==> src/rtl/seq_hist.sv <==
// Three-deep history of the sequence; exp is the next value the recurrence predicts.
module seq_hist #(
  parameter int W = 32
) (
  input  logic         clk,
  input  logic         reset,
  input  logic         clr,
  input  logic         shift_en,
  input  logic [W-1:0] shift_data,
  output logic [W-1:0] h0,
  output logic [W-1:0] h1,
  output logic [W-1:0] h2,
  output logic [W-1:0] exp
);

  logic [W-1:0] h0_r;
  logic [W-1:0] h1_r;
  logic [W-1:0] h2_r;

  // shift register, h0 oldest
  always_ff @(posedge clk or posedge reset) begin
    if (reset) begin
      h0_r <= {W{1'b0}};
      h1_r <= {W{1'b0}};
      h2_r <= {W{1'b0}};
    end else if (clr) begin
      h0_r <= {W{1'b0}};
      h1_r <= {W{1'b0}};
      h2_r <= {W{1'b0}};
    end else if (shift_en) begin
      h0_r <= h1_r;
      h1_r <= h2_r;
      h2_r <= shift_data;
    end
  end

  assign h0  = h0_r;
  assign h1  = h1_r;
  assign h2  = h2_r;
  assign exp = h0_r + h1_r;

endmodule

==> config.mk <==
export PLATFORM = ihp-sg13g2
export DESIGN_NAME = seq_hist
export DESIGN_NICKNAME = d
export VERILOG_FILES = /design/src/rtl/seq_hist.sv
export SDC_FILE = /design/constraint.sdc
export NUM_CORES = 1
export LEC_CHECK = 0
export ABC_AREA = 1
export BUFFER_PORTS_ARGS = -buffer_cell sg13g2_buf_2
export CELL_PAD_IN_SITES_DETAIL_PLACEMENT = 1
export CELL_PAD_IN_SITES_GLOBAL_PLACEMENT = 1
export CORE_MARGIN = 20
export CORE_UTILIZATION = 43
export CTS_CLUSTER_DIAMETER = 120
export DETAILED_ROUTE_END_ITERATION = 10
export GPL_TIMING_DRIVEN = 0
export PLACE_DENSITY = 0.88
export SLEW_MARGIN = 20
export SYNTH_ARGS = -nofsm -noshare
export SYNTH_HDL_FRONTEND = slang
export SYNTH_SLANG_ARGS = --single-unit
==> constraint.sdc <==
create_clock -name clk -period 6.4 [get_ports clk]
set_input_delay 1.28 -clock clk [delete_from_list [all_inputs] [get_ports clk]]
set_output_delay 1.28 -clock clk [all_outputs]
set_load 0.02 [all_outputs]
; ---- Yosys cells after proc, flatten, opt, wreduce, memory -nomap -nowiden
; Cells that the tools add are included.
[totals]
output_inout_bits = 128
latchBits = 0
inputBits = 36
ram_bits = 0
mem_count = 0
mem_bits_ro = 0
wordCells = 11
register_bits = 96
[classes]
n_eq_ne = 0
n_div = 0
mul = 0
n_shift = 0
reduce_logical = 1
n_bitwise = 0
order_cmp = 0
n_mux = 6
n_addsub = 1
[ops]
columns = operator, n
row1 = $mux W32, 6
row2 = $add A32 B32 Y32, 1
row3 = $reduce_bool A2 Y1, 1

; ---- Depth between registers and ports, before layout
; Gate-level depths: netlist (run 1).
[logic_depth]
ltp_word = 2
mapped_depth = 34
depth_no_buf = 34

; ---- Least setup slack after synthesis (run 1)
; OpenSTA, ideal clock, no wires.
[synth_timing]
kind = reg-to-output
start = register h1_r[0], in the netlist h1[0]
end = output port exp[30]
path_stages_with_launch = 35
arrival_time_ns = 1.988
slack_ns = 3.132
cell_sequence = dfrbpq_1 nand2_2 inv_4 a21oi_2 nand2_2 nand3_1 nand2_2 nand2_1 nand2_2 nand3_1 nand2_2 nand2_2 nand2_2 nand2_2 nand2_1 nand3_1 nand2_2 nand2_2 nand2_2 nand2_2 nand2_2 nand2_2 nand2_2 nand2_2 nand2_2 nand2_2 nand2_2 nand2_1 nand2_2 nand2_2 nand2_2 nand3_1 nand2_1 nand2_1 nand2_2
[synth_via]
elab_chain_cells = 1
[synth_rtl]
columns = item, line
row1 = "start, declared", 17  ; logic [W-1:0] h1_r;
row2 = "start signal, assigned", 24  ; h1_r <= {W{1'b0}};
row3 = "start signal, assigned", 28  ; h1_r <= {W{1'b0}};
row4 = "start signal, assigned", 32  ; h1_r <= h2_r;
row5 = $add A32 B32 Y32, 40  ; assign exp = h0_r + h1_r;
row6 = "end, declared", 13  ; output logic [W-1:0] exp
; No other way between the ends.

; ---- Worst setup path in the final report (run 1)
; Same ends and word-level chain as after synthesis.

==> impl_metrics.yaml, run 1 <==
floorplan:
  die_w_um: 189
  start_util: 0.446
  die_area_um2: 35600
  core_area_um2: 21300
  boundaryPins: 164
  num_rows: 38
  nWellTaps: 0
  die_height_um: 189
final_layout:
  area_growth_pct: 26.2
  final_cell_mix: "buf_2 (163), nand2_1 (162), inv_1 (129), o21ai_1 (96), dfrbpq_1 (96)"
  layout_commonest_cell: "buf_2"
  fillers: 1586
  drive_above_1_share: 0.275
  nNetsFinal: 941
  post-route-cell-area_um2: 12000
  n_antenna_cell: 0
clocking:
  clockBufferDepth: 2
  htreeDepth: 4
  hold_buffers: 0
  clk_latency_ns: 0.30
  postCtsSetupRepairBufs: 0
  cts_tree: "done"
  path_clk_slew_ns: 0.03
  cts_sinks: 96
  cts_resized: 0
  cts_root_buffer: "buf_8"
  cts_buffers: 17
worst_setup_path:
  cp-start-kind: "flop"
  crit_fanout: 5
  cpMaxStageDelayCell: "dfrbpq_1"
  critical_path_arrival_ns: 2.60
  max_stage_delay_ns: 0.24
  critPathKind: "flop to output pin"
  crit_top_cell: "nand2_2"
  cp-end-kind: "output pin"
  cp.required_ns: 5.12
place:
  globalplace.congestion: 0.560
  dpl_cell_area_um2: 11200
  dp_hpwl_mm: 19.8
  port-buffer-count: 163
route:
  wire_per_inst_um: 26.6
  first_pass_iters: 4
  num_vias: 4796
  drcViolationCount: 0
  wirelength_mm: 24.0
  drtAntennaViolNets: 0
  drt_iter0_drc: 169
  vias_per_cell: 5.31
timing:
  clock_skew_ns: 0.00892
  relSlewSlack: 0.897
  rsz0062_at_grt: "false"
  final-max-slew-violation-count: 0
  hold_viol_final: 0
  min_period_ns: 3.88
  setup_viol: 0
  hold_slack_ns: 0.298
  period_share: 0.606
  worstMarginPinSlew_ns: 0.257
  fmax_ghz: 0.258
  fanout_violations: 1
  fin_tns_setup_ns: 0
flow_run:
  maxCapViolCount: 0
synthesis:
  netlist-cell-type-count: 19
  avgSynthCellArea_um2: 13.8
  synthesis.area_um2: 9500
  yosysWarnings: 1
  ys_seq_area_frac: 0.495
  synth_cells: 687
  synth_seq_cells: 96
  synthesis.nets: 723
global_route:
  first_global_vias: 5124
  grt_pass1_wl_mm: 36.4
  grt_overflow: 0
  antenna_found_initial: 0
  grt_start_max_net_pins: 17
  grt_use_total: 0.0903
run_status:
  violations: "fanout limit"
  outcome: "finished, violations left"
min_path:
  worst_hold_path_type: "flop to flop"
power_and_ir_drop:
  powerDensity_nw_per_um2: 126
  p_leak_nw: 553
  irDropWorstVdd_mv: 2.05
worst max-delay path, delay by kind of cell (launching register included):
kind / cells / cell delay [ns]
simple gates: 32 / 1.89
flops: 1 / 0.24
buf+inv: 2 / 0.14
compound gates: 1 / 0.07
state kept, by name (all words and copies together), names as in the netlist:
signal  flops
h0         32
h1         32
h2         32
cells in the mapped netlist (all sizes together):
cell,count,area (um2)
a21o,1,12.7
a21oi,24,223
buf,22,160
dfrbpq,96,4700
inv,137,764
nand2,215,1750
nand2b,25,254
nand3,9,81.6
nor2,29,214
nor2b,3,27.2
o21ai,96,871
xnor2,20,290
xor2,10,145
cell type report:
cell class	instances	area (um2)	share of cell area
clock buffers	17	749	0.0625
flip-flops and latches	96	4700	0.392
plain buffers	22	160	0.0133
multi-input cells	432	3870	0.323
repair buffers	199	1740	0.145
inverters	137	764	0.0637
metrics by stage:
| stage | util | total power [mW] | setup slack, ns | cells |
|---|---|---|---|---|
| 2_1_floorplan | - | 0.915 | 3.13 | 687 |
| 3_3_place_gp | 0.515 | 0.964 | 2.50 | 850 |
| 3_5_place_dp | 0.528 | 0.969 | 2.81 | 886 |
| 4_1_cts | 0.563 | 1.52 | 2.46 | 903 |
| 5_1_grt | 0.563 | 1.55 | 2.19 | 903 |
| 6_report | 0.563 | 1.51 | 2.52 | 903 |
logic make-up (layout without fill, tap and decap cells):
group / Yosys count / after routing / synth area share
compound gates: 121 / 121 / 0.117
flops: 96 / 96 / 0.495
simple gates: 281 / 281 / 0.245
xor+xnor: 30 / 30 / 0.0458
buf+inv: 159 / 375 / 0.0972
power by group:
part           switching (mW)  internal [mW]  total, mW
sequential             0.0121          0.837      0.849
combinational          0.0722         0.0388      0.111
clock                   0.174          0.374      0.549
final timing paths:
check / from / endpoint / slack [ns] / depth (start not counted)
max: h1[0]$_DFFE_PP0P_ / exp[30] / 2.52 / 35
min: h2[0]$_DFFE_PP0P_ / h2[0]$_DFFE_PP0P_ / 0.30 / 2
max reg2reg: h1[24]$_DFFE_PP0P_ / h0[24]$_DFFE_PP0P_ / 5.87 / 2
min reg2reg: h2[0]$_DFFE_PP0P_ / h2[0]$_DFFE_PP0P_ / 0.30 / 2
max in group asynchronous: reset / h1[29]$_DFFE_PP0P_ / 4.20 / 6
min in group asynchronous: reset / h1[12]$_DFFE_PP0P_ / 1.59 / 4
metal layers:
metal | global-route usage | wire length, um
Metal2 | 0.237 | 13800
Metal3 | 0.136 | 9980
Metal4 | 0 | 271
Metal5 | 0 | 0
Power figures use the tool's default switching activity.
==> inputs of run 2 (changes only) <==
--- a/config.mk
+++ b/config.mk
@@ -10,11 +10,11 @@
 export CELL_PAD_IN_SITES_DETAIL_PLACEMENT = 1
 export CELL_PAD_IN_SITES_GLOBAL_PLACEMENT = 1
 export CORE_MARGIN = 20
-export CORE_UTILIZATION = 43
+export CORE_UTILIZATION = 36
 export CTS_CLUSTER_DIAMETER = 120
 export DETAILED_ROUTE_END_ITERATION = 10
 export GPL_TIMING_DRIVEN = 0
-export PLACE_DENSITY = 0.88
+export PLACE_DENSITY = 0.78
 export SLEW_MARGIN = 20
 export SYNTH_ARGS = -nofsm -noshare
 export SYNTH_HDL_FRONTEND = slang
==> constraint.sdc (replaced) <==
create_clock -name clk -period 3.39 [get_ports clk]
set_input_delay 0.678 -clock clk [delete_from_list [all_inputs] [get_ports clk]]
set_output_delay 0.678 -clock clk [all_outputs]
set_load 0.02 [all_outputs]
==> impl_metrics.yaml, run 2 (synthesized netlist as in run 1, its figures left out) <==
final_layout:
  nNetsFinal: 961
  final_cells: 923
  drive_above_1_share: 0.277
  final_cell_mix: "buf_2 (161), nand2_1 (158), inv_1 (129), o21ai_1 (96), dfrbpq_1 (92)"
  n_antenna_cell: 0
  area_growth_pct: 28.3
  layout_commonest_cell: "buf_2"
clocking:
  clk_latency_ns: 0.30
  cts_sinks: 96
  hold_buffers: 0
  path_clk_slew_ns: 0.03
  clockBufferDepth: 2
  cts_buffers: 17
  cts_root_buffer: "buf_8"
  cts_tree: "done"
  htreeDepth: 4
power_and_ir_drop:
  switching_share: 0.173
  comb_power_share: 0.074
  irDropWorstVdd_mv: 8.12
  powerDensity_nw_per_um2: 234
  p_leak_nw: 826
  p_int_mw: 2.36
  clkPwrFrac: 0.364
  p_switching_mw: 0.493
  pwr-share-seq: 0.562
route:
  wl_metal4_um: 246
  drt_iter0_drc: 143
  metal2_length_mm: 13.5
  top_layer: "Metal4"
  num_vias: 4863
  wirelength_mm: 24.6
  wire_per_inst_um: 26.6
  metal3_length_mm: 10.8
  drtAntennaViolNets: 0
  first_pass_iters: 4
  drcViolationCount: 0
  vias_per_cell: 5.27
worst_setup_path:
  reg2reg_depth: 2
  path_buf_inv: 2
  crit_fanout: 3
  critPathKind: "flop to output pin"
  cp.required_ns: 2.71
  crit_family: "simple AND/OR/NAND/NOR gates"
  crit_top_cell: "nand2_2"
  max_stage_delay_ns: 0.21
  rrSetupSlack_ns: 2.86
  cpMaxStageDelayCell: "dfrbpq_2"
  path_depth: 35
  cp-end-kind: "output pin"
  cp-start-kind: "flop"
  critical_path_arrival_ns: 2.51
floorplan:
  num_rows: 42
  start_util: 0.369
  nWellTaps: 0
  core_area_um2: 25800
  boundaryPins: 164
  die_w_um: 202
  die_height_um: 202
  die_area_um2: 41000
min_path:
  worst_hold_path_type: "flop to flop"
  holdPathStages: 2
place:
  globalplace.congestion: 0.554
  port-buffer-count: 163
  dp_hpwl_mm: 20.3
  place_inst: 886
timing:
  setup_viol: 0
  min_period_ns: 3.19
  period_share: 0.940
  fmax_ghz: 0.314
  final-max-slew-violation-count: 0
  worstMarginPinSlew_ns: 0.258
  fanout_violations: 1
  rsz0062_at_grt: "true"
  hold_slack_ns: 0.302
  hold_viol_final: 0
  relSlewSlack: 0.897
  clock_skew_ns: 0.00458
run_status:
  violations: "fanout limit"
  outcome: "finished, violations left"
global_route:
  grt_start_max_net_pins: 17
  grt_use_total: 0.0798
  antenna_found_initial: 0
  grt_overflow: 0
  grt_pass1_wl_mm: 37.3
  first_global_vias: 5263
flow_run:
  maxCapViolCount: 0
==> run 2: cell count changes in the layout (fill, tap and decap cells not counted) <==
cell / previous run / this run
nand2_1: 162 / 158
buf_1: 58 / 78
buf_2: 163 / 161
buf_8: 1 / 3
nand2_2: 53 / 57
dfrbpq_1: 96 / 92
dfrbpq_2: 0 / 4
==> run 2: worst min-delay path, delay by kind of cell, from the launching register on <==
family / cells / cell delay (ns)
DFF: 1 / 0.18
AOI/OAI and AO/OA: 1 / 0.04
and+or+nand+nor: 1 / 0.04
==> run 2: path summary, 6_finish.rpt <==
path / endpoint / start
setup / recovery: exp[31] / h0[0]$_DFFE_PP0P_
min in group asynchronous: h1[18]$_DFFE_PP0P_ / reset
hold reg to reg: h2[13]$_DFFE_PP0P_ / h2[13]$_DFFE_PP0P_
max in group asynchronous: h1[24]$_DFFE_PP0P_ / reset
setup reg to reg: h0[4]$_DFFE_PP0P_ / h1[4]$_DFFE_PP0P_
hold / removal: h2[13]$_DFFE_PP0P_ / h2[13]$_DFFE_PP0P_
==> run 2: cell type report <==
| cell class | instances | area, um2 |
|---|---|---|
| plain buffers | 22 | 160 |
| clock buffers | 17 | 749 |
| fillers | 1915 | 13600 |
| inverters | 137 | 764 |
| multi-input cells | 432 | 3890 |
| flip-flops and latches | 96 | 4710 |
| repair buffers | 219 | 1910 |
==> run 2: power by group through the flow <==
stage | sequential (mW) | combinational, mW | clock (mW)
final | 1.60 | 0.212 | 1.04
after detailed placement | 1.62 | 0.214 | 0
after global placement | 1.63 | 0.199 | 0
after global routing | 1.61 | 0.236 | 1.10
after CTS | 1.60 | 0.215 | 1.06
after floorplan | 1.64 | 0.0903 | 0
==> run 2: repair_timing <==
item	CTS	global route
gates resized for setup	0	10
setup endpoints to repair	0	4
setup buffers	0	20
==> run 2: metrics by stage <==
stage	worst slack, ns	TNS [ns]	instance area, um2	power, mW	utilization
final	0.205	0	12200	2.85	0.473
after global routing	-0.0622	-0.114	12200	2.94	0.473
after CTS	0.0156	0	12000	2.88	0.465
after detailed placement	0.330	0	11200	1.83	0.436
after global placement	0.0413	0	11000	1.82	0.426
after floorplan	0.724	0	9500	1.73	-
==> run 2: metal layers <==
layer   vias to the layer above  GRT usage
Metal4                        0          0
Metal1                     2635          -
Metal3                       23      0.128
Metal2                     2205      0.199
Metal5                        -          0
==> inputs of run 3 (changes only) <==
--- a/config.mk
+++ b/config.mk
@@ -5,16 +5,16 @@
 export SDC_FILE = /design/constraint.sdc
 export NUM_CORES = 1
 export LEC_CHECK = 0
-export ABC_AREA = 1
+export ABC_AREA = 0
 export BUFFER_PORTS_ARGS = -buffer_cell sg13g2_buf_2
 export CELL_PAD_IN_SITES_DETAIL_PLACEMENT = 1
 export CELL_PAD_IN_SITES_GLOBAL_PLACEMENT = 1
 export CORE_MARGIN = 20
-export CORE_UTILIZATION = 36
+export CORE_UTILIZATION = 38
 export CTS_CLUSTER_DIAMETER = 120
 export DETAILED_ROUTE_END_ITERATION = 10
 export GPL_TIMING_DRIVEN = 0
-export PLACE_DENSITY = 0.78
+export PLACE_DENSITY = 0.8
 export SLEW_MARGIN = 20
 export SYNTH_ARGS = -nofsm -noshare
 export SYNTH_HDL_FRONTEND = slang
==> impl_metrics.yaml, run 3 <==
run_status:
  outcome: "finished, violations left"
  violations: "fanout limit"
route:
  wirelength_mm: 28.0
  wire_per_inst_um: 29.6
  vias_per_cell: 5.69
  num_vias: 5375
  drcViolationCount: 0
  first_pass_iters: 4
  drtAntennaViolNets: 0
  drt_iter0_drc: 263
worst_setup_path:
  worstSetupStartpoint: "h0[9]$_DFFE_PP0P_"
  cp.required_ns: 2.71
  reg2reg_depth: 3
  crit_fanout: 7
  regToRegStartpoint: "h1[30]$_DFFE_PP0P_"
  critical_path_arrival_ns: 2.55
  cp-end-kind: "output pin"
  critPathKind: "flop to output pin"
  cp-start-kind: "flop"
  rrSetupSlack_ns: 2.75
  reg2reg_to: "h1[30]$_DFFE_PP0P_"
  endpoint: "exp[31]"
clocking:
  cts_sinks: 96
  clockBufferDepth: 2
  cts_root_buffer: "buf_8"
  cts_buffers: 17
  cts_tree: "done"
  path_clk_slew_ns: 0.03
  clk_latency_ns: 0.30
  htreeDepth: 4
synthesis:
  synth_seq_cells: 96
  synthTopCellsByArea: "dfrbpq_1 (45%), a21oi_1 (10%), nand2_1 (8.8%), nand2b_1 (8.7%), xnor2_1 (5.7%)"
  yosysWarnings: 1
  synth_ff_type: "dfrbpq_1"
  avgSynthCellArea_um2: 14.8
  ys_seq_area_frac: 0.454
  synthesis.area_um2: 10400
  yosys-top-cells-count: "nand2_1 (126), a21oi_1 (117), nand2b_1 (99), dfrbpq_1 (96), buf_1 (49)"
  synth_cells: 702
  post-synth-top-count-cell: "nand2_1"
  synth_area_leader_cell: "dfrbpq_1"
  netlist-cell-type-count: 30
  synthesis.nets: 738
  synthDominantCellAreaShare: 0.454
power_and_ir_drop:
  powerDensity_nw_per_um2: 220
  p_leak_nw: 796
  clkPwrFrac: 0.362
  p_int_mw: 2.38
  pwr-share-seq: 0.553
  irDropWorstVdd_mv: 5.07
  comb_power_share: 0.085
  p_switching_mw: 0.505
  switching_share: 0.175
global_route:
  grt_use_total: 0.0878
  grt_pass1_wl_mm: 41.6
  antenna_found_initial: 0
  first_global_vias: 5723
  busiest_layer: "Metal2"
  grtUsagemetal3: 0.135
  grt_overflow: 0
  metal4_usage: 0
  grt_start_max_net_pins: 17
  use_metal2: 0.227
timing:
  setup_viol: 0
  hold_viol_final: 0
  period_share: 0.953
  min_period_ns: 3.23
  worstMarginPinSlew_ns: 0.324
  final-max-slew-violation-count: 0
  fin_ws_ns: 0.161
  fin_tns_setup_ns: 0
  clock_skew_ns: 0.00158
  fanout_violations: 1
  relSlewSlack: 0.871
  fmax_ghz: 0.310
place:
  dpl_cell_area_um2: 12200
  place_inst: 911
  port-buffer-count: 161
  globalplace.congestion: 0.546
  dp_hpwl_mm: 22.7
  pre_cts_ws_ns: 0.166
floorplan:
  die_area_um2: 42100
  die_height_um: 205
  num_rows: 42
  die_w_um: 205
  boundaryPins: 164
  start_util: 0.396
  core_area_um2: 26100
  nWellTaps: 0
final_layout:
  post-route-cell-area_um2: 13100
  area_growth_pct: 26.6
  fillers: 1894
  final_cell_mix: "buf_2 (166), nand2_1 (126), a21oi_1 (117), buf_1 (112), nand2b_1 (99)"
  layout_commonest_cell: "buf_2"
  n_antenna_cell: 0
  nNetsFinal: 983
  fin_util: 0.502
  ff_latch_area_um2: 4710
  final_cells: 945
  drive_above_1_share: 0.225
  multi_input_area_um2: 4990
flow_run:
  maxCapViolCount: 0
min_path:
  worst_hold_path_type: "flop to flop"
==> run 3: worst max-delay path, cell delays in order, from the launching register on <==
cell and delay (ns):
dfrbpq_1 0.26, xnor2_1 0.17, nor4_2 0.20, nand3_1 0.15
nor2_2 0.07, a221oi_1 0.09, buf_2 0.12, a221oi_1 0.16
buf_4 0.16, buf_1 0.08, nand4_1 0.11, nand4_1 0.11
o21ai_1 0.08, buf_2 0.11, a22oi_1 0.10, nor3_2 0.07
xnor2_1 0.10, buf_2 0.11
==> run 3: cells by family after synthesis <==
family	count (synthesis)	synth area share
flops	96	0.454
xor+xnor	63	0.0883
compound gates	157	0.144
buf+inv	79	0.0667
simple gates	307	0.247
==> run 3: power by group through the flow <==
stage          combinational, mW  clock (mW)  sequential, mW
3_5_place_dp               0.246           0            1.61
5_1_grt                    0.268        1.10            1.60
3_3_place_gp               0.227           0            1.62
2_1_floorplan              0.118           0            1.63
6_report                   0.244        1.05            1.60
4_1_cts                    0.247        1.06            1.60
==> run 3: worst min path at each step <==
stage                                  start            endpoint  slack (ns)  cells after the start
after floorplan            h2[0]$_DFFE_PP0P_   h1[0]$_DFFE_PP0P_        0.34                      2
after global placement    h2[26]$_DFFE_PP0P_  h1[26]$_DFFE_PP0P_        0.30                      2
after detailed placement   h2[3]$_DFFE_PP0P_   h1[3]$_DFFE_PP0P_        0.30                      2
after CTS                  h2[8]$_DFFE_PP0P_   h1[8]$_DFFE_PP0P_        0.30                      2
after global routing       h2[3]$_DFFE_PP0P_   h1[3]$_DFFE_PP0P_        0.32                      2
final                      h2[3]$_DFFE_PP0P_   h1[3]$_DFFE_PP0P_        0.31                      2
==> run 3: what timing repair did <==
action                     4_1_cts  5_1_grt
setup buffers                    2       18
setup endpoints to repair        2        2
hold buffers                     0        0
gates cloned                     0        0
resized for setup                0       13
pin swaps                        1       18
==> run 3: layout make-up <==
class,count,area share
multi-input cells,527,0.381
inverters,14,0.00581
plain buffers,62,0.0475
flip-flops and latches,96,0.360
clock buffers,17,0.0572
repair buffers,229,0.149
==> run 3: metal layers <==
layer,routed length [um],vias up,part of all wire
Metal5,0,-,0
Metal3,12000,39,0.43
Metal1,-,2853,-
Metal4,241,0,0.0086
Metal2,15800,2483,0.56
==> run 3: per-stage QoR <==
step	hold slack, ns	total power [mW]
2_1_floorplan	0.343	1.75
3_3_place_gp	0.296	1.85
5_1_grt	0.319	2.97
6_report	0.305	2.89
3_5_place_dp	0.302	1.86
4_1_cts	0.303	2.90
